The PDK used here is ASAP7 with modified .lib files: the timing, capacitance and power values were changed, while the .lef, .gds and wire RC files are unchanged. All results below are for the modified .lib, and differ from what the original PDK gives.

<file path="src/rtl/tick_gen_pkg.sv">
// Shared timing constants for the decade strobe generator and its counters.
// Holds the decade ladder, the default clock rate and the prescaler width helper.
package tick_gen_pkg;

    localparam int unsigned CLK_HZ_DEFAULT = 20_000_000;
    localparam int unsigned NUM_DECADES    = 6;
    localparam logic [3:0]  DECADE_TC      = 4'd9;

    // Microseconds per strobe period, fastest (u1clk) to slowest (s1clk).
    localparam int unsigned US_PER_TICK [0:NUM_DECADES] =
        '{1, 10, 100, 1_000, 10_000, 100_000, 1_000_000};

    // A divide-by-one prescaler still needs a 1-bit register.
    function automatic int unsigned pre_width(input int unsigned pre_div);
        return (pre_div > 1) ? $clog2(pre_div) : 1;
    endfunction

endpackage

</file>
<file path="src/rtl/decade_cnt.sv">
// One 0..9 stage of the decade chain; advances when the faster stage wraps.
// tc_out is combinational so a whole chain can roll over on a single edge.
module decade_cnt
    import tick_gen_pkg::*;
(
    input  logic       clk,
    input  logic       rstn,
    input  logic       halt,
    input  logic       en_in,
    output logic       tc_out,
    output logic [3:0] count
);

    logic adv;

    assign adv    = en_in && !halt;
    assign tc_out = adv && (count == DECADE_TC);

    // NOTE: state registers use non-blocking assignments and a synchronous reset,
    // so every counter in the chain samples the same pre-edge values.
    always_ff @(posedge clk) begin
        if (!rstn) begin
            count <= 4'd0;
        end else if (adv) begin
            // An upset value above 9 falls back to 0 instead of counting on.
            count <= (count >= DECADE_TC) ? 4'd0 : count + 4'd1;
        end
    end

endmodule

</file>
<file path="src/rtl/tick_gen.sv">
// Free-running timebase: a 1 us prescaler feeding six decade stages, producing
// registered, phase-aligned one-cycle strobes from 1 us up to 1 s.
module tick_gen
    import tick_gen_pkg::*;
#(
    parameter int unsigned CLK_HZ = CLK_HZ_DEFAULT
) (
    input  logic clk,
    input  logic rstn,
    input  logic halt,
    output logic u1clk,
    output logic u10clk,
    output logic u100clk,
    output logic m1clk,
    output logic m10clk,
    output logic m100clk,
    output logic s1clk
);

    localparam int unsigned    PRE_DIV = CLK_HZ / US_PER_TICK[NUM_DECADES];
    localparam int unsigned    PRE_W   = pre_width(PRE_DIV);
    localparam logic [PRE_W-1:0] PRE_TC = PRE_W'(PRE_DIV - 1);

    logic [PRE_W-1:0]            pre;
    logic [NUM_DECADES:0]        tc;
    logic [NUM_DECADES:0]        strobe;
    logic [NUM_DECADES-1:0][3:0] dcount;
    logic [NUM_DECADES*4-1:0]    unused_counts;

    always_ff @(posedge clk) begin
        if (!rstn) begin
            pre <= '0;
        end else if (!halt) begin
            pre <= (pre >= PRE_TC) ? '0 : pre + 1'b1;
        end
    end

    // Gating tc[0] with halt freezes the whole chain and blanks every strobe.
    assign tc[0] = !halt && (pre == PRE_TC);

    for (genvar k = 0; k < NUM_DECADES; k++) begin : g_decade
        decade_cnt u_cnt (
            .clk    (clk),
            .rstn   (rstn),
            .halt   (halt),
            .en_in  (tc[k]),
            .tc_out (tc[k+1]),
            .count  (dcount[k])
        );
    end

    // Stage counts are internal state only; the chain exposes just its tc signals.
    assign unused_counts = dcount;

    always_ff @(posedge clk) begin
        if (!rstn) begin
            strobe <= '0;
        end else begin
            strobe <= tc;
        end
    end

    assign u1clk   = strobe[0];
    assign u10clk  = strobe[1];
    assign u100clk = strobe[2];
    assign m1clk   = strobe[3];
    assign m10clk  = strobe[4];
    assign m100clk = strobe[5];
    assign s1clk   = strobe[6];

endmodule

</file>
<file path="config.mk">
export PLATFORM = asap7
export DESIGN_NAME = tick_gen
export DESIGN_NICKNAME = d
export VERILOG_FILES = /design/src/rtl/tick_gen_pkg.sv /design/src/rtl/decade_cnt.sv /design/src/rtl/tick_gen.sv
export SDC_FILE = /design/constraint.sdc
export NUM_CORES = 1
export LEC_CHECK = 0
export BUFFER_PORTS_ARGS = -buffer_cell BUFx3_ASAP7_75t_R
export CORE_UTILIZATION = 50
export CORNER = TC
export CTS_BUF_LIST = BUFx8_ASAP7_75t_R
export DETAILED_ROUTE_END_ITERATION = 8
export PLACE_DENSITY = 0.73
export SYNTH_ARGS = -nofsm -noshare
export SYNTH_HDL_FRONTEND = slang
export SYNTH_HIERARCHICAL = 1
export SYNTH_MINIMUM_KEEP_SIZE = 0
export SYNTH_SLANG_ARGS = --single-unit
export TC_NLDM_LIB_FILES = /design/modified/asap7sc7p5t_AO_RVT_TT_nldm_211120.lib /design/modified/asap7sc7p5t_INVBUF_RVT_TT_nldm_220122.lib /design/modified/asap7sc7p5t_OA_RVT_TT_nldm_211120.lib /design/modified/asap7sc7p5t_SIMPLE_RVT_TT_nldm_211120.lib /design/modified/asap7sc7p5t_SEQ_RVT_TT_nldm_220123.lib
</file>
<file path="constraint.sdc">
# times in ps, capacitances in fF
create_clock -name clk -period 1141 [get_ports clk]
set_input_delay 171.15 -clock clk [delete_from_list [all_inputs] [get_ports clk]]
set_output_delay 171.15 -clock clk [all_outputs]
set_load 0.5 [all_outputs]
</file>
<file path="asap7_excerpts/config.mk">
# Some lines of asap7/config.mk
# The design's config.mk overrides what is set with ?=.
export DONT_USE_CELLS          = *x1p*_ASAP7* *xp*_ASAP7*
export DONT_USE_CELLS          += SDF* ICG*
export PLACE_DENSITY ?= 0.60
export MIN_ROUTING_LAYER       ?= M2
export MIN_CLK_ROUTING_LAYER   ?= M4
export MAX_ROUTING_LAYER       ?= M7
</file>
<file path="asap7_excerpts/tech.lef">
# Some lines of asap7/lef/asap7_tech_1x_201209.lef
LAYER M1
  TYPE ROUTING ;
  DIRECTION VERTICAL ;
  PITCH 0.036 ;
  WIDTH 0.018 ;
END M1
LAYER M2
  TYPE ROUTING ;
  DIRECTION HORIZONTAL ;
  WIDTH 0.018 ;
  PITCH 0.045 0.036 ;
END M2
LAYER M3
  TYPE ROUTING ;
  DIRECTION VERTICAL ;
  PITCH 0.036 ;
  WIDTH 0.018 ;
END M3
LAYER M4
  TYPE ROUTING ;
  DIRECTION HORIZONTAL ;
  PITCH 0.048 ;
  WIDTH 0.024 ;
END M4
LAYER M5
  TYPE ROUTING ;
  DIRECTION VERTICAL ;
  PITCH 0.048 ;
  WIDTH 0.024 ;
END M5
LAYER M6
  TYPE ROUTING ;
  DIRECTION HORIZONTAL ;
  PITCH 0.064 ;
  WIDTH 0.032 ;
END M6
LAYER M7
  TYPE ROUTING ;
  DIRECTION VERTICAL ;
  PITCH 0.064 ;
  WIDTH 0.032 ;
  TYPE ROUTING ;
  DIRECTION VERTICAL ;
END M7
# Some lines of asap7/lef/asap7sc7p5t_28_R_1x_220121a.lef
SITE asap7sc7p5t
  CLASS CORE ;
  SIZE 0.054 BY 0.270 ;
END asap7sc7p5t
</file>
<file path="asap7_excerpts/setRC.tcl">
# Some lines of asap7/setRC.tcl
# Resistance in kohm and capacitance in fF, per um of wire. Final timing uses extracted values instead.
set_layer_rc -layer M2 -resistance 4.62311E-02 -capacitance 1.84542E-01
set_layer_rc -layer M3 -resistance 3.63251E-02 -capacitance 1.53955E-01
set_layer_rc -layer M4 -resistance 2.03083E-02 -capacitance 1.89434E-01
set_layer_rc -layer M5 -resistance 1.93005E-02 -capacitance 1.71593E-01
set_layer_rc -layer M6 -resistance 1.18619E-02 -capacitance 1.76146E-01
set_layer_rc -layer M7 -resistance 1.25311E-02 -capacitance 1.47030E-01
set_wire_rc -signal -resistance 3.23151E-02 -capacitance 1.73323E-01
set_wire_rc -clock -resistance 5.13971E-02 -capacitance 1.44549E-01
</file>
<file path="asap7_excerpts/modified/cells.lib">
/* modified .lib (not the original values) */
/* Excerpt of the modified library that the flow read. Cells: for some kinds of gate, the type with
   the most total area after synthesis of run 1. Some cells of the worst setup path after synthesis
   of run 1 are included. Some of that path's arcs have their delay table, with only the index
   points near the path's slews and loads. Where several tables fit an arc's edges, the slowest sets
   its delay; tables that set no delay on this path are left out. The other tables are samples, cut
   to their first index points. Units and nominal conditions, the same in each file, are given once.
   Other cells, attributes and tables are omitted. */
/* /design/modified/asap7sc7p5t_AO_RVT_TT_nldm_211120.lib (modified) */
library (asap7sc7p5t_AO_RVT_TT_nldm_211120) {
  delay_model : table_lookup;
  capacitive_load_unit (1,ff);
  leakage_power_unit : "1pW";
  time_unit : "1ps";
  voltage_unit : "1V";
  input_threshold_pct_fall : 50;
  input_threshold_pct_rise : 50;
  nom_voltage : 0.7;
  output_threshold_pct_fall : 50;
  output_threshold_pct_rise : 50;
  slew_lower_threshold_pct_fall : 10;
  slew_lower_threshold_pct_rise : 10;
  slew_upper_threshold_pct_fall : 90;
  slew_upper_threshold_pct_rise : 90;
  lu_table_template (delay_template_7x7_x1) {
    variable_1 : input_net_transition;
    variable_2 : total_output_net_capacitance;
  }
  cell (AO31x2_ASAP7_75t_R) {
    area : 0.23328;
    leakage_power () {
      value : 123.574;
    }
    pin (Y) {
      direction : output;
      function : "(A1 * A2 * A3) + (B)";
      timing () {
        related_pin : "A1";
        timing_sense : positive_unate;
        timing_type : combinational;
        cell_rise (delay_template_7x7_x1) {
          index_1 ("5, 10, 20");
          index_2 ("1.44, 2.88");
          values ( \
            "27.3655, 32.2484", \
            "29.1568, 34.0296", \
            "33.1436, 38.0111" \
          );
        }
      }
    }
    pin (A1) {
      direction : input;
      capacitance : 0.797443;
    }
    pin (A2) {
      direction : input;
      capacitance : 0.742277;
    }
    pin (A3) {
      direction : input;
      capacitance : 0.734868;
    }
    pin (B) {
      direction : input;
      capacitance : 0.656478;
    }
  }
}
/* /design/modified/asap7sc7p5t_INVBUF_RVT_TT_nldm_220122.lib (modified) */
library (asap7sc7p5t_INVBUF_RVT_TT_nldm_211120) {
  lu_table_template (delay_template_7x7_x1) {
    variable_1 : input_net_transition;
    variable_2 : total_output_net_capacitance;
  }
  power_lut_template (power_template_7x7_x1) {
    variable_1 : input_transition_time;
    variable_2 : total_output_net_capacitance;
  }
  cell (BUFx3_ASAP7_75t_R) {
    area : 0.08748;
    pin (Y) {
      direction : output;
      function : "A";
      timing () {
        related_pin : "A";
        timing_sense : positive_unate;
        timing_type : combinational;
        cell_fall (delay_template_7x7_x1) {
          index_1 ("5, 10");
          index_2 ("1.44, 2.88, 5.76");
          values ( \
            "25.6248, 29.0547, 34.8431", \
            "28.2327, 31.6723, 37.4583" \
          );
        }
      }
    }
    pin (A) {
      direction : input;
      capacitance : 0.453305;
    }
  }
  cell (BUFx6f_ASAP7_75t_R) {
    area : 0.1458;
    leakage_power () {
      value : 413.365;
    }
    pin (Y) {
      direction : output;
      function : "A";
    }
    pin (A) {
      direction : input;
      capacitance : 0.866066;
    }
  }
  cell (INVx1_ASAP7_75t_R) {
    area : 0.04374;
    leakage_power () {
      value : 57.2979;
    }
    pin (Y) {
      direction : output;
      function : "!A";
      internal_power () {
        related_pin : "A";
        rise_power (power_template_7x7_x1) {
          index_1 ("5, 10");
          index_2 ("0.72, 1.44, 2.88");
          values ( \
            "0.0996923, 0.102301, 0.104063", \
            "0.0953143, 0.0977752, 0.0985287" \
          );
        }
      }
    }
    pin (A) {
      direction : input;
      capacitance : 0.489743;
    }
  }
  cell (INVx3_ASAP7_75t_R) {
    area : 0.0729;
    pin (Y) {
      direction : output;
      function : "!A";
      timing () {
        related_pin : "A";
        timing_sense : negative_unate;
        timing_type : combinational;
        cell_fall (delay_template_7x7_x1) {
          index_1 ("20, 40, 80");
          index_2 ("1.44, 2.88, 5.76");
          values ( \
            "9.30854, 12.1965, 16.617", \
            "12.1008, 16.1195, 22.189", \
            "15.626, 21.2285, 29.6713" \
          );
        }
      }
    }
    pin (A) {
      direction : input;
      capacitance : 1.39582;
    }
  }
}
/* /design/modified/asap7sc7p5t_OA_RVT_TT_nldm_211120.lib (modified) */
library (asap7sc7p5t_OA_RVT_TT_nldm_211120) {
  lu_table_template (delay_template_7x7_x1) {
    variable_1 : input_net_transition;
    variable_2 : total_output_net_capacitance;
  }
  power_lut_template (power_template_7x7_x1) {
    variable_1 : input_transition_time;
    variable_2 : total_output_net_capacitance;
  }
  cell (OA211x2_ASAP7_75t_R) {
    area : 0.11664;
    leakage_power () {
      value : 134.679;
    }
    pin (Y) {
      direction : output;
      function : "(A1 * B * C) + (A2 * B * C)";
      timing () {
        related_pin : "C";
        timing_sense : positive_unate;
        timing_type : combinational;
        when : "(A1 * A2 * B)";
        cell_fall (delay_template_7x7_x1) {
          index_1 ("10, 20");
          index_2 ("1.44, 2.88, 5.76");
          values ( \
            "63.3826, 70.0713, 80.6331", \
            "69.0506, 75.7321, 86.2448" \
          );
        }
      }
      internal_power () {
        related_pin : "C";
        when : "(!A1 * A2 * B)";
        rise_power (power_template_7x7_x1) {
          index_1 ("5, 10");
          index_2 ("1.44, 2.88, 5.76");
          values ( \
            "0.155083, 0.160177, 0.166686", \
            "0.153459, 0.158668, 0.165623" \
          );
        }
      }
    }
    pin (A1) {
      direction : input;
      capacitance : 0.434402;
    }
    pin (A2) {
      direction : input;
      capacitance : 0.460048;
    }
    pin (B) {
      direction : input;
      capacitance : 0.350493;
    }
    pin (C) {
      direction : input;
      capacitance : 0.359964;
    }
  }
}
/* /design/modified/asap7sc7p5t_SIMPLE_RVT_TT_nldm_211120.lib (modified) */
library (asap7sc7p5t_SIMPLE_RVT_TT_nldm_211120) {
  lu_table_template (delay_template_7x7_x1) {
    variable_1 : input_net_transition;
    variable_2 : total_output_net_capacitance;
  }
  cell (AND4x1_ASAP7_75t_R) {
    area : 0.10206;
    leakage_power () {
      value : 70.0171;
    }
    pin (Y) {
      direction : output;
      function : "(A * B * C * D)";
      timing () {
        related_pin : "D";
        timing_sense : positive_unate;
        timing_type : combinational;
        cell_rise (delay_template_7x7_x1) {
          index_1 ("10, 20");
          index_2 ("2.88, 5.76");
          values ( \
            "47.4672, 61.4727", \
            "49.2308, 63.2276" \
          );
        }
      }
    }
    pin (A) {
      direction : input;
      capacitance : 0.499481;
    }
    pin (B) {
      direction : input;
      capacitance : 0.464118;
    }
    pin (C) {
      direction : input;
      capacitance : 0.461415;
    }
    pin (D) {
      direction : input;
      capacitance : 0.476934;
    }
  }
  cell (NAND2x1_ASAP7_75t_R) {
    area : 0.08748;
    leakage_power () {
      value : 98.5343;
    }
    pin (Y) {
      direction : output;
      function : "(!A) + (!B)";
      timing () {
        related_pin : "A";
        timing_sense : negative_unate;
        timing_type : combinational;
        cell_rise (delay_template_7x7_x1) {
          index_1 ("5, 10, 20");
          index_2 ("0.72, 1.44, 2.88");
          values ( \
            "10.7922, 13.875, 19.8877", \
            "12.5762, 15.7602, 21.7528", \
            "16.3807, 19.5047, 25.5716" \
          );
        }
      }
    }
    pin (A) {
      direction : input;
      capacitance : 0.712932;
    }
    pin (B) {
      direction : input;
      capacitance : 0.713038;
    }
  }
  cell (NOR2x1_ASAP7_75t_R) {
    area : 0.08748;
    leakage_power () {
      value : 59.9058;
    }
    pin (Y) {
      direction : output;
      function : "(!A * !B)";
      timing () {
        related_pin : "A";
        timing_sense : negative_unate;
        timing_type : combinational;
        cell_rise (delay_template_7x7_x1) {
          index_1 ("5, 10, 20");
          index_2 ("0.72, 1.44");
          values ( \
            "16.5231, 21.5181", \
            "19.2, 24.2344", \
            "23.4502, 29.0521" \
          );
        }
      }
    }
    pin (A) {
      direction : input;
      capacitance : 0.831129;
    }
    pin (B) {
      direction : input;
      capacitance : 0.844259;
    }
  }
  cell (OR4x1_ASAP7_75t_R) {
    area : 0.10206;
    leakage_power () {
      value : 103.927;
    }
    pin (Y) {
      direction : output;
      function : "(A) + (B) + (C) + (D)";
      timing () {
        related_pin : "C";
        timing_sense : positive_unate;
        timing_type : combinational;
        cell_fall (delay_template_7x7_x1) {
          index_1 ("5, 10, 20");
          index_2 ("0.72, 1.44, 2.88");
          values ( \
            "53.5999, 59.6551, 69.5131", \
            "55.1629, 61.2283, 71.0724", \
            "58.1751, 64.2631, 74.0806" \
          );
        }
      }
    }
    pin (A) {
      direction : input;
      capacitance : 0.435208;
    }
    pin (B) {
      direction : input;
      capacitance : 0.402854;
    }
    pin (C) {
      direction : input;
      capacitance : 0.399877;
    }
    pin (D) {
      direction : input;
      capacitance : 0.414079;
    }
  }
  cell (XOR2x2_ASAP7_75t_R) {
    area : 0.16038;
    leakage_power () {
      value : 272.796;
    }
    pin (Y) {
      direction : output;
      function : "(A * !B) + (!A * B)";
      timing () {
        related_pin : "A";
        timing_sense : positive_unate;
        timing_type : combinational;
        when : "!B";
        cell_rise (delay_template_7x7_x1) {
          index_1 ("5, 10, 20");
          index_2 ("1.44, 2.88, 5.76");
          values ( \
            "25.533, 29.8633, 37.2847", \
            "26.8701, 31.1975, 38.6188", \
            "29.3494, 33.6566, 41.052" \
          );
        }
      }
    }
    pin (A) {
      direction : input;
      capacitance : 0.681419;
    }
    pin (B) {
      direction : input;
      capacitance : 0.719303;
    }
  }
}
/* /design/modified/asap7sc7p5t_SEQ_RVT_TT_nldm_220123.lib (modified) */
library (asap7sc7p5t_SEQ_RVT_TT_nldm_220123) {
  lu_table_template (delay_template_7x7) {
    variable_1 : input_net_transition;
    variable_2 : total_output_net_capacitance;
  }
  power_lut_template (passive_power_template_7x1) {
    variable_1 : input_transition_time;
  }
  cell (DFFHQNx1_ASAP7_75t_R) {
    area : 0.2916;
    leakage_power () {
      value : 287.171;
    }
    pin (QN) {
      direction : output;
      function : "IQN";
      timing () {
        related_pin : "CLK";
        timing_sense : non_unate;
        timing_type : rising_edge;
        cell_rise (delay_template_7x7) {
          index_1 ("5, 10, 20");
          index_2 ("0.72, 1.44");
          values ( \
            "67.9841, 75.0498", \
            "70.4864, 77.5601", \
            "75.2109, 82.2866" \
          );
        }
      }
    }
    pin (CLK) {
      direction : input;
      capacitance : 0.474736;
      internal_power () {
        when : "(!D * !QN)";
        fall_power (passive_power_template_7x1) {
          index_1 ("5, 10");
          values ( \
            "0.56236, 0.558997" \
          );
        }
      }
    }
    pin (D) {
      direction : input;
      capacitance : 0.558822;
    }
    ff (IQN,IQNN) {
      clocked_on : "CLK";
      next_state : "!D";
    }
  }
}
</file>
(results with the modified .lib)
# Use of the excerpt's cells after synthesis of run 1
[synth_cells_by_type] cell="DFFHQNx1" count=36 area_um2=10.498
[synth_cells_by_type] cell="OA211x2" count=15 area_um2=1.750
[synth_cells_by_type] cell="INVx1" count=34 area_um2=1.487
[synth_cells_by_type] cell="AND4x1" count=14 area_um2=1.429
[synth_cells_by_type] cell="AO31x2" count=6 area_um2=1.400
[synth_cells_by_type] cell="BUFx6f" count=8 area_um2=1.166
[synth_cells_by_type] cell="OR4x1" count=7 area_um2=0.714
[synth_cells_by_type] cell="NOR2x1" count=8 area_um2=0.700
[synth_cells_by_type] cell="INVx3" count=6 area_um2=0.437
[synth_cells_by_type] cell="XOR2x2" count=1 area_um2=0.160
[synth_cells_by_type] cell="BUFx3" count=1 area_um2=0.087
[synth_cells_by_type] cell="NAND2x1" count=1 area_um2=0.087
[synth_cells_by_type] cell="other types (14)" count=81 area_um2=8.704
[synth_cells_by_type] cell="total" count=218 area_um2=28.621

# Cell delays on the worst setup path before layout of run 1
# Ideal clock, no wire load.
[synth_path_start] kind="input port to flip-flop" input_arrival_ps=171.1
[synth_arcs] cell="BUFx3" arc="A->Y" edge_in_out="fall->fall" input_slew_ps=0.0 fanout=8 load_cap_fF=4.19 cell_delay_ps=29.1 t_out_ps=200.2
[synth_arcs] cell="INVx1" arc="A->Y" edge_in_out="fall->rise" input_slew_ps=21.7 fanout=2 load_cap_fF=1.33 cell_delay_ps=16.8 t_out_ps=217.1
[synth_arcs] cell="AND5x2" arc="A->Y" edge_in_out="rise->rise" input_slew_ps=19.4 fanout=6 load_cap_fF=3.95 cell_delay_ps=45.8 t_out_ps=262.8
[synth_arcs] cell="AND3x1" arc="B->Y" edge_in_out="rise->rise" input_slew_ps=31.9 fanout=2 load_cap_fF=0.94 cell_delay_ps=34.0 t_out_ps=296.8
[synth_arcs] cell="AND4x1" arc="D->Y" edge_in_out="rise->rise" input_slew_ps=17.2 fanout=6 load_cap_fF=3.95 cell_delay_ps=53.9 t_out_ps=350.8
[synth_arcs] cell="AND3x1" arc="B->Y" edge_in_out="rise->rise" input_slew_ps=48.6 fanout=2 load_cap_fF=0.94 cell_delay_ps=37.2 t_out_ps=388.0
[synth_arcs] cell="AND4x1" arc="D->Y" edge_in_out="rise->rise" input_slew_ps=17.6 fanout=6 load_cap_fF=3.95 cell_delay_ps=54.0 t_out_ps=442.1
[synth_arcs] cell="AND3x1" arc="B->Y" edge_in_out="rise->rise" input_slew_ps=48.6 fanout=2 load_cap_fF=0.94 cell_delay_ps=37.2 t_out_ps=479.3
[synth_arcs] cell="AND4x1" arc="D->Y" edge_in_out="rise->rise" input_slew_ps=17.6 fanout=6 load_cap_fF=3.95 cell_delay_ps=54.0 t_out_ps=533.4
[synth_arcs] cell="AND3x1" arc="B->Y" edge_in_out="rise->rise" input_slew_ps=48.6 fanout=2 load_cap_fF=0.94 cell_delay_ps=37.2 t_out_ps=570.6
[synth_arcs] cell="AND4x1" arc="D->Y" edge_in_out="rise->rise" input_slew_ps=17.6 fanout=6 load_cap_fF=3.95 cell_delay_ps=54.0 t_out_ps=624.6
[synth_arcs] cell="AND3x1" arc="B->Y" edge_in_out="rise->rise" input_slew_ps=48.6 fanout=2 load_cap_fF=0.94 cell_delay_ps=37.2 t_out_ps=661.9
[synth_arcs] cell="AND4x1" arc="D->Y" edge_in_out="rise->rise" input_slew_ps=17.6 fanout=6 load_cap_fF=3.95 cell_delay_ps=54.0 t_out_ps=715.9
[synth_arcs] cell="INVx3" arc="A->Y" edge_in_out="rise->fall" input_slew_ps=48.6 fanout=4 load_cap_fF=1.93 cell_delay_ps=14.4 t_out_ps=730.3
[synth_arcs] cell="OR4x1" arc="C->Y" edge_in_out="fall->fall" input_slew_ps=16.0 fanout=1 load_cap_fF=0.35 cell_delay_ps=53.9 t_out_ps=784.1
[synth_arcs] cell="OA211x2" arc="C->Y" edge_in_out="fall->fall" input_slew_ps=18.1 fanout=1 load_cap_fF=0.87 cell_delay_ps=65.3 t_out_ps=849.5
[synth_arcs] cell="BUFx6f" arc="A->Y" edge_in_out="fall->fall" input_slew_ps=22.3 fanout=1 load_cap_fF=0.56 cell_delay_ps=31.0 t_out_ps=880.5
[synth_capture] arrival_ps=880.5 required_ps=1132.7 slack_ps=252.2

(results with the modified .lib)
==> results of run 1 <==
cell type report:
class | count | area, µm²
repair buffers | 9 | 0.787
clock buffers | 5 | 0.875
multi-input cells | 119 | 14.0
inverters | 46 | 2.27
clock inverters | 2 | 0.117
flip-flops and latches | 36 | 10.5
fillers | 288 | 24.6
well taps | 54 | 1.57
layout by cell type, fill, tap and decap left out, types with 2 or more instances in the layout:
| master | n |
|---|---|
| OA21x2 | 2 |
| NOR2x1 | 8 |
| OA22x2 | 6 |
| OR3x1 | 7 |
| INVx1 | 35 |
| OR5x1 | 6 |
| AO21x1 | 8 |
| AND3x1 | 13 |
| AND2x2 | 8 |
| INVx3 | 7 |
| OA211x2 | 15 |
| AO31x2 | 6 |
| AND4x2 | 7 |
| OR4x1 | 7 |
| OA31x2 | 7 |
| AND4x1 | 14 |
| BUFx3 | 9 |
| DFFHQNx1 | 36 |
| BUFx8 | 5 |
| INVx2 | 6 |
Yosys cell counts (all sizes together):
| master | count | area [µm²] |
|---|---|---|
| OA22 | 6 | 0.875 |
| AO31 | 6 | 1.40 |
| OA31 | 7 | 1.53 |
| BUF | 17 | 1.84 |
| OA21 | 2 | 0.204 |
| AND5 | 1 | 0.292 |
| OR2 | 1 | 0.0875 |
| AND3 | 13 | 1.14 |
| AND4 | 21 | 2.25 |
| OR4 | 7 | 0.714 |
| OR3 | 7 | 0.612 |
| OA211 | 15 | 1.75 |
| INV | 46 | 2.27 |
| DFFHQN | 36 | 10.5 |
| OAI21 | 1 | 0.117 |
| AND2 | 8 | 0.700 |
| OR5 | 6 | 0.700 |
| NAND2 | 1 | 0.0875 |
| AO21 | 8 | 0.700 |
| NOR2 | 8 | 0.700 |
| XOR2 | 1 | 0.160 |
critical path, cell delays in order:
cell and delay, ps:
BUFx3 61, INVx1 34, AND5x2 53, AND3x1 35, AND4x1 58, AND3x1 40, AND4x1 56, AND3x1 39
AND4x1 56, AND3x1 40, AND4x1 57, AND3x1 40, AND4x1 56, INVx3 16, OR4x1 57, OA211x2 67
final timing paths:
path | startpoint | end | slack [ps] | cells past startpoint
worst max register to register | pre[0] | g_decade[5].u_cnt/count[1] | 294 | 15
worst max-delay path | halt | g_decade[5].u_cnt/count[1] | 256 | 16
worst min register to register | g_decade[5].u_cnt/count[3] | strobe[6] | 108 | 3
worst min-delay path | g_decade[5].u_cnt/count[3] | strobe[6] | 108 | 3
power by group through the flow:
stage                     Sequential (mW)  Clock [mW]  Combinational (mW)
after floorplan                    0.0383           0             0.00278
after global placement             0.0386           0             0.00307
after detailed placement           0.0386           0             0.00310
after CTS                          0.0370      0.0226             0.00310
after global routing               0.0370      0.0236             0.00329
final                              0.0370      0.0219             0.00314
stage by stage:
step / util, % / cell area, µm² / instances
final: 55.1 / 30.1 / 271
after global routing: 55.1 / 30.1 / 271
after CTS: 55.1 / 30.1 / 271
after detailed placement: 53.3 / 29.1 / 264
after global placement: 53.3 / 29.1 / 264
after floorplan: - / 28.6 / 218
routing by layer:
metal / global-route usage (%) / up-vias / wire length (µm) / share of wire [%]
M7: 0 / - / 0 / 0
M6: 0 / 0 / 0 / 0
M5: 2.21 / 0 / 9 / 2.2
M4: 2.43 / 13 / 27 / 6.6
M3: 11.2 / 90 / 201 / 49
M2: 12.7 / 964 / 170 / 42
M1: - / 763 / - / -
kinds of logic after synthesis:
kind of cell           share of synthesized area [%]
AND/OR/NAND/NOR                                 25.4
buffers and inverters                           14.4
flip-flops                                      36.7
XOR/XNOR                                       0.560
AO/OA/AOI/OAI                                   23.0
state kept, by name, summed over array words and instances, names as in the netlist:
| signal | count |
|---|---|
| pre | 5 |
| g_decade.u_cnt/count | 24 |
| strobe | 7 |
==> impl_metrics.py, run 1 <==
metrics = {
    "outcome": {
        "status": "finished, final reports clean",
    },
    "timing": {
        "fin_setup_tns_ps": 0,
        "setup_ws_ps": 256,
        "rsz0062_at_grt": "false",
        "max_freq_mhz": 1130,
        "finalSetupViolCount": 0,
        "worstMarginPinSlew_ps": 130,
        "fin_worst_skew_ps": 2.78,
        "max_slew_margin_pct": 59.4,
        "hold_viol": 0,
        "layout_min_cycle_time_ps": 885,
        "post-route-period-util_pct": 77.6,
        "slew_violations": 0,
        "holdWs_ps": 108,
    },
    "clock_network": {
        "cts_tree": "built",
        "cts_root_buf": "BUFx8",
        "h-tree-depth": 2,
        "cts.sinks": 36,
        "cts_resized": 0,
        "hold_buffers": 0,
        "clk_latency_ps": 73,
        "clk_pin_slew_worst_paths_ps": 22,
        "postCtsSetupRepairBufs": 0,
        "cts_max_path_buffers": 2,
        "numCtsBuffers": 5,
    },
    "pwr": {
        "pwr-share-seq_pct": 59.6,
        "ir_drop_v": 0.000545,
        "p_sw_mw": 0.0142,
        "p_leak_nw": 26.8,
        "p_sw_share_pct": 22.9,
        "total_power_mw": 0.0621,
        "intPower_mw": 0.0478,
        "power.density_mw_per_mm2": 2060,
        "pwr-share-clk_pct": 35.3,
        "pwr-share-comb_pct": 5.1,
    },
    "routing": {
        "wl_per_cell_um": 1.51,
        "via_per_inst": 6.75,
        "drc": 0,
        "drt-total-wl_um": 409,
        "via_count": 1830,
        "first_pass_iters": 3,
        "drtIter0Drc": 19,
        "antenna_left": 0,
    },
    "setup_path": {
        "path_class": "input pin to flip-flop",
        "crit_arrival_ps": 950,
        "required_ps": 1206,
        "crit_path_max_fanout": 38,
        "critPathCaptureType": "flip-flop",
        "cp-start-kind": "input pin",
    },
    "global_route": {
        "grt_pass1_wl_um": 683,
        "grt.total_usage_pct": 5.87,
        "overflow": 0,
        "grt_pass1_vias": 1684,
        "grt_max_degree": 39,
    },
    "synthesis": {
        "synth_cells": 218,
        "synth.ff_latch_count": 36,
        "syn_area_um2": 28.6,
        "yosysWarnings": 38,
        "synth_cell_type_count": 26,
        "yosysSeqAreaShare_pct": 36.7,
        "syn-num-nets": 221,
        "avgSynthCellArea_um2": 0.131,
    },
    "floorplanning": {
        "coreArea_um2": 54.7,
        "rows": 27,
        "initial_core_util_pct": 52.3,
        "die_area_um2": 91.5,
        "io_pins": 10,
        "die_h_um": 9.57,
        "die_x_um": 9.57,
    },
    "placement": {
        "dp_hpwl_um": 279,
        "io_buffers": 9,
        "routabilityCongestion": 0.531,
        "dp_slack_ps": 189,
    },
    "final_layout": {
        "diodes": 0,
        "drive_gt1_share_pct": 37.3,
        "area_delta_synth_final_pct": 5.30,
        "nNetsFinal": 220,
    },
    "worst_hold_path": {
        "hold_class": "flip-flop to flip-flop",
    },
    "job": {
        "cap_violations": 0,
    },
}
(Power assumes the default switching activity.)
==> inputs of run 2 (changes only) <==
==> constraint.sdc (replaced) <==
# times in ps, capacitances in fF
create_clock -name clk -period 920 [get_ports clk]
set_input_delay 138 -clock clk [delete_from_list [all_inputs] [get_ports clk]]
set_output_delay 138 -clock clk [all_outputs]
set_load 0.5 [all_outputs]
(results with the modified .lib)
==> run 2 against run 1 <==
Global-route usage barely moved. Register-to-register slack got worse by 220 ps. Critical path depth fell by 1. Largest power group unchanged.
==> impl_metrics.py, run 2 (synthesis results as in run 1) <==
metrics = {
    "clock_network": {
        "hold_buffers": 0,
        "cts_tree": "built",
        "cts_root_buf": "BUFx8",
        "cts.sinks": 36,
        "clk_latency_ps": 73,
        "cts_resized": 0,
        "h-tree-depth": 2,
        "clk_pin_slew_worst_paths_ps": 22,
        "postCtsSetupRepairBufs": 0,
        "cts_max_path_buffers": 2,
        "numCtsBuffers": 5,
    },
    "routing": {
        "drc": 0,
        "via_per_inst": 6.82,
        "drt-total-wl_um": 405,
        "drtIter0Drc": 28,
        "via_count": 1854,
        "antenna_left": 0,
        "first_pass_iters": 4,
        "wl_per_cell_um": 1.49,
    },
    "final_layout": {
        "top_register": "g_decade.u_cnt/count",
        "final_common_cell": "DFFHQNx1",
        "stdcell_area_um2": 30.3,
        "drive_gt1_share_pct": 38.1,
        "final_cells": 272,
        "largest_reg_flops": 24,
        "diodes": 0,
        "reg.largest.list": "g_decade.u_cnt/count (24), strobe (7), pre (5)",
        "fill_cells": 279,
        "nNetsFinal": 221,
        "finish.utilization_pct": 55.3,
        "final_cell_mix": "36 x DFFHQNx1, 34 x INVx1, 15 x OA211x2, 14 x AND4x1, 13 x AND3x1",
        "area_delta_synth_final_pct": 5.81,
    },
    "timing": {
        "layout_min_cycle_time_ps": 846,
        "setup_ws_ps": 74.2,
        "finalSetupViolCount": 0,
        "hold_viol": 0,
        "max_freq_mhz": 1180,
        "rsz0062_at_grt": "false",
        "fin_worst_skew_ps": 2.77,
        "fin_setup_tns_ps": 0,
        "post-route-period-util_pct": 91.9,
        "worstMarginPinSlew_ps": 90.4,
        "max_slew_margin_pct": 71.7,
        "slew_violations": 0,
    },
    "placement": {
        "placed_cell_area_um2": 29.3,
        "routabilityCongestion": 0.534,
        "dp_slack_ps": 68.0,
        "dp.cells": 265,
        "io_buffers": 9,
        "dp_hpwl_um": 284,
    },
    "setup_path": {
        "crit_start": "pre[0]",
        "critPathCaptureType": "flip-flop",
        "worstRegToRegCells": 15,
        "path_class": "flip-flop to flip-flop",
        "critical_path.endpoint": "g_decade[5].u_cnt/count[1]",
        "worstReg2RegStart": "pre[0]",
        "cp-start-kind": "flip-flop",
        "reg2reg_slack_ps": 74,
        "r2r-end": "g_decade[5].u_cnt/count[1]",
        "cp_cell_sequence": "NOR2x1 -> AND5x2 -> AND3x1 -> AND4x1 -> AND3x1 -> AND4x1 -> AND3x1 -> AND4x1 -> AND3x1 -> AND4x1 -> AND3x1 -> AND4x1 -> INVx3 -> OR4x1 -> OA211x2",
        "max_stage_delay_ps": 111,
        "required_ps": 986,
        "crit_path_max_fanout": 9,
        "crit_slowest_cell": "DFFHQNx1",
        "crit_arrival_ps": 912,
    },
    "floorplanning": {
        "io_pins": 10,
        "initial_core_util_pct": 52.3,
        "die_area_um2": 91.5,
        "rows": 27,
        "coreArea_um2": 54.7,
        "die_h_um": 9.57,
        "die_x_um": 9.57,
    },
    "worst_hold_path": {
        "hold_class": "flip-flop to flip-flop",
    },
    "pwr": {
        "power.density_mw_per_mm2": 2550,
        "pwr-share-clk_pct": 35.4,
        "pwr-share-comb_pct": 5.2,
        "p_leak_nw": 27.0,
        "intPower_mw": 0.0593,
        "pwr-share-seq_pct": 59.5,
        "p_sw_mw": 0.0178,
        "p_sw_share_pct": 23.0,
        "ir_drop_v": 0.000600,
    },
    "job": {
        "cap_violations": 0,
    },
    "global_route": {
        "grt_pass1_wl_um": 697,
        "overflow": 0,
        "grt.total_usage_pct": 5.89,
        "grt_max_degree": 37,
        "grt_pass1_vias": 1694,
    },
    "outcome": {
        "status": "finished, final reports clean",
    },
}
[run 2: worst min-delay path by stage]
stage	start	end	slack (ps)	cells after the start
after floorplan	g_decade[5].u_cnt/count[2]	strobe[6]	102	2
after CTS	g_decade[5].u_cnt/count[2]	strobe[6]	110	2
after global placement	g_decade[5].u_cnt/count[3]	strobe[6]	109	3
final	g_decade[5].u_cnt/count[3]	strobe[6]	110	3
after global routing	g_decade[5].u_cnt/count[2]	strobe[6]	113	2
after detailed placement	g_decade[5].u_cnt/count[2]	strobe[6]	110	2
[run 2: per-layer routing]
layer / wire, µm / track usage, % / vias to the layer above
M1: - / - / 765
M2: 163 / 13.2 / 986
M3: 198 / 11.4 / 90
M4: 32 / 2.11 / 13
M5: 11 / 1.82 / 0
M6: 0 / 0 / 0
M7: 0 / 0 / -
[run 2: stage by stage]
step	hold slack [ps]	power (mW)
detailed placement	110	0.0518
finish	110	0.0771
CTS	110	0.0776
global route	113	0.0791
global placement	109	0.0518
floorplan	102	0.0509
[run 2: power by group through the flow]
stage	Combinational (mW)	Sequential, mW	Clock [mW]
after global placement	0.00395	0.0478	0
after detailed placement	0.00395	0.0478	0
after floorplan	0.00344	0.0475	0
final	0.00398	0.0459	0.0273
after CTS	0.00396	0.0459	0.0277
after global routing	0.00419	0.0459	0.0290
[run 2: layout make-up]
class	instances	area (µm²)	share of cell area (%)
clock inverter	2	0.117	0.385
timing repair buffer	10	0.933	3.08
sequential	36	10.5	34.7
multi-input combinational	119	14.0	46.3
tap	54	1.57	5.20
inverter	46	2.27	7.51
clock buffer	5	0.875	2.89
[run 2: worst max-delay path: cells and delay by family, from the launching register on]
kind | cells | cell delay [ps]
AOI/OAI and AO/OA | 1 | 65
DFF | 1 | 111
buffers and inverters | 1 | 16
and+or+nand+nor | 13 | 642
==> inputs of run 3 (changes only) <==
--- a/config.mk
+++ b/config.mk
@@ -10,7 +10,9 @@
 export CORNER = TC
 export CTS_BUF_LIST = BUFx8_ASAP7_75t_R
 export DETAILED_ROUTE_END_ITERATION = 8
+export MAX_ROUTING_LAYER = M5
 export PLACE_DENSITY = 0.73
+export SETUP_SLACK_MARGIN = 40.0
 export SYNTH_ARGS = -nofsm -noshare
 export SYNTH_HDL_FRONTEND = slang
 export SYNTH_HIERARCHICAL = 1
==> constraint.sdc (replaced) <==
# times in ps, capacitances in fF
create_clock -name clk -period 960 [get_ports clk]
set_input_delay 144 -clock clk [delete_from_list [all_inputs] [get_ports clk]]
set_output_delay 144 -clock clk [all_outputs]
set_load 0.5 [all_outputs]
(results with the modified .lib)
==> run 3 against run 2 <==
Die area unchanged. Routed wire length decreased by 2.2%. Total power fell by 2.2%. Clock-buffer cell count unchanged. Final area rose by 0.29%. Critical path type unchanged. Non-clock buffer count unchanged.
==> impl_metrics.py, run 3 (synthesis results as in run 1) <==
metrics = {
    "global_route": {
        "grt_pass1_wl_um": 659,
        "overflow": 0,
        "grt_max_degree": 38,
        "grt_pass1_vias": 1620,
        "grt.total_usage_pct": 7.17,
    },
    "clock_network": {
        "clk_latency_ps": 74,
        "cts_resized": 0,
        "cts_tree": "built",
        "hold_buffers": 0,
        "numCtsBuffers": 5,
        "cts.sinks": 36,
        "clk_pin_slew_worst_paths_ps": 24,
        "postCtsSetupRepairBufs": 0,
        "cts_max_path_buffers": 2,
        "h-tree-depth": 2,
        "cts_root_buf": "BUFx8",
    },
    "floorplanning": {
        "die_x_um": 9.57,
        "die_area_um2": 91.5,
        "coreArea_um2": 54.7,
        "initial_core_util_pct": 52.3,
        "rows": 27,
        "die_h_um": 9.57,
        "io_pins": 10,
    },
    "setup_path": {
        "crit_path_max_fanout": 9,
        "required_ps": 1026,
        "crit_start": "pre[0]",
        "max_stage_delay_ps": 111,
        "critPathCaptureType": "flip-flop",
        "cp_cell_sequence": "NOR2x1 -> AND5x2 -> AND3x1 -> AND4x1 -> AND3x1 -> AND4x1 -> AND3x1 -> AND4x1 -> AND3x1 -> AND4x1 -> AND3x1 -> AND4x1 -> INVx3 -> OR4x1 -> OA211x2",
        "crit_arrival_ps": 910,
        "critPathTopFamily": "simple AND/OR/NAND/NOR gates",
        "worst-path-buf-inv": 1,
        "crit_slowest_cell": "DFFHQNx1",
        "cp-start-kind": "flip-flop",
        "path_class": "flip-flop to flip-flop",
        "worstReg2RegStart": "pre[0]",
    },
    "outcome": {
        "status": "finished, final reports clean",
    },
    "final_layout": {
        "multi_input_area_um2": 14.0,
        "area_delta_synth_final_pct": 6.11,
        "fill_cells": 282,
        "reg.largest.list": "g_decade.u_cnt/count (24), strobe (7), pre (5)",
        "stdcell_area_um2": 30.4,
        "nNetsFinal": 221,
        "regArea_um2": 10.5,
        "top_register": "g_decade.u_cnt/count",
        "final_cell_mix": "36 x DFFHQNx1, 34 x INVx1, 15 x OA211x2, 14 x AND4x1, 13 x AND3x1",
        "drive_gt1_share_pct": 38.4,
        "diodes": 0,
        "largest_reg_flops": 24,
        "final_common_cell": "DFFHQNx1",
    },
    "timing": {
        "finalSetupViolCount": 0,
        "max_slew_margin_pct": 72.5,
        "post-route-period-util_pct": 87.9,
        "holdWs_ps": 109,
        "hold_viol": 0,
        "layout_min_cycle_time_ps": 844,
        "fin_worst_skew_ps": 3.48,
        "fin_setup_tns_ps": 0,
        "worstMarginPinSlew_ps": 88.0,
        "slew_violations": 0,
        "max_freq_mhz": 1180,
        "rsz0062_at_grt": "false",
    },
    "worst_hold_path": {
        "hold_start": "g_decade[5].u_cnt/count[3]",
        "hold_class": "flip-flop to flip-flop",
    },
    "routing": {
        "first_pass_iters": 2,
        "via_per_inst": 6.75,
        "antenna_left": 0,
        "m2_length_um": 171,
        "wl_m3_um": 192,
        "drc": 0,
        "via_count": 1842,
        "drt-total-wl_um": 396,
        "route.m4.wl_um": 23,
        "wl_per_cell_um": 1.45,
        "drtIter0Drc": 49,
    },
    "pwr": {
        "power.density_mw_per_mm2": 2480,
        "ir_drop_v": 0.000802,
        "p_leak_nw": 27.1,
    },
    "placement": {
        "dp_hpwl_um": 274,
        "io_buffers": 9,
        "placed_cell_area_um2": 29.3,
        "routabilityCongestion": 0.571,
    },
    "job": {
        "cap_violations": 0,
    },
}
[run 3: final cells by class]
class                      count  area share, %
clock buffer                   5           2.88
timing repair buffer          10           3.07
multi-input combinational    119           46.1
clock inverter                 3          0.672
inverter                      46           7.49
tap                           54           5.18
sequential                    36           34.6
[run 3: power breakdown]
| group | switching [mW] | total, mW | internal, mW | leakage [nW] |
|---|---|---|---|---|
| combinational | 0.00231 | 0.00382 | 0.00149 | 15.9 |
| clock | 0.0154 | 0.0277 | 0.0123 | 1.43 |
| sequential | 0.000438 | 0.0439 | 0.0435 | 9.85 |
| total | 0.0182 | 0.0755 | 0.0573 | 27.1 |
[run 3: routing by layer]
| layer | track usage (%) | vias up | share of wire [%] |
|---|---|---|---|
| M7 | - | - | 0 |
| M6 | - | 0 | 0 |
| M5 | 1.68 | 0 | 2.3 |
| M4 | 1.65 | 11 | 5.8 |
| M3 | 10.5 | 75 | 48 |
| M2 | 12.9 | 990 | 43 |
| M1 | - | 766 | - |
[run 3: worst paths after layout]
path | end | slack (ps) | cells after the start
max reg2reg | g_decade[5].u_cnt/count[1] | 116 | 15
min reg2reg | strobe[6] | 109 | 3
min | strobe[6] | 109 | 3
max | g_decade[5].u_cnt/count[1] | 116 | 15
[run 3: tightest hold or removal path, cell delays in order (launching register included)]
cell      delay (ps)
DFFHQNx1          78
INVx1             14
AND4x1            19
AND2x2            20
[run 3: through the flow]
step,power (mW),utilization (%),setup slack (ps),instances
2_1_floorplan,0.0488,-,98.3,218
3_3_place_gp,0.0496,53.5,94.6,265
3_5_place_dp,0.0496,53.5,88.7,265
4_1_cts,0.0755,55.5,122,273
5_1_grt,0.0770,55.5,97.7,273
6_report,0.0755,55.5,116,273
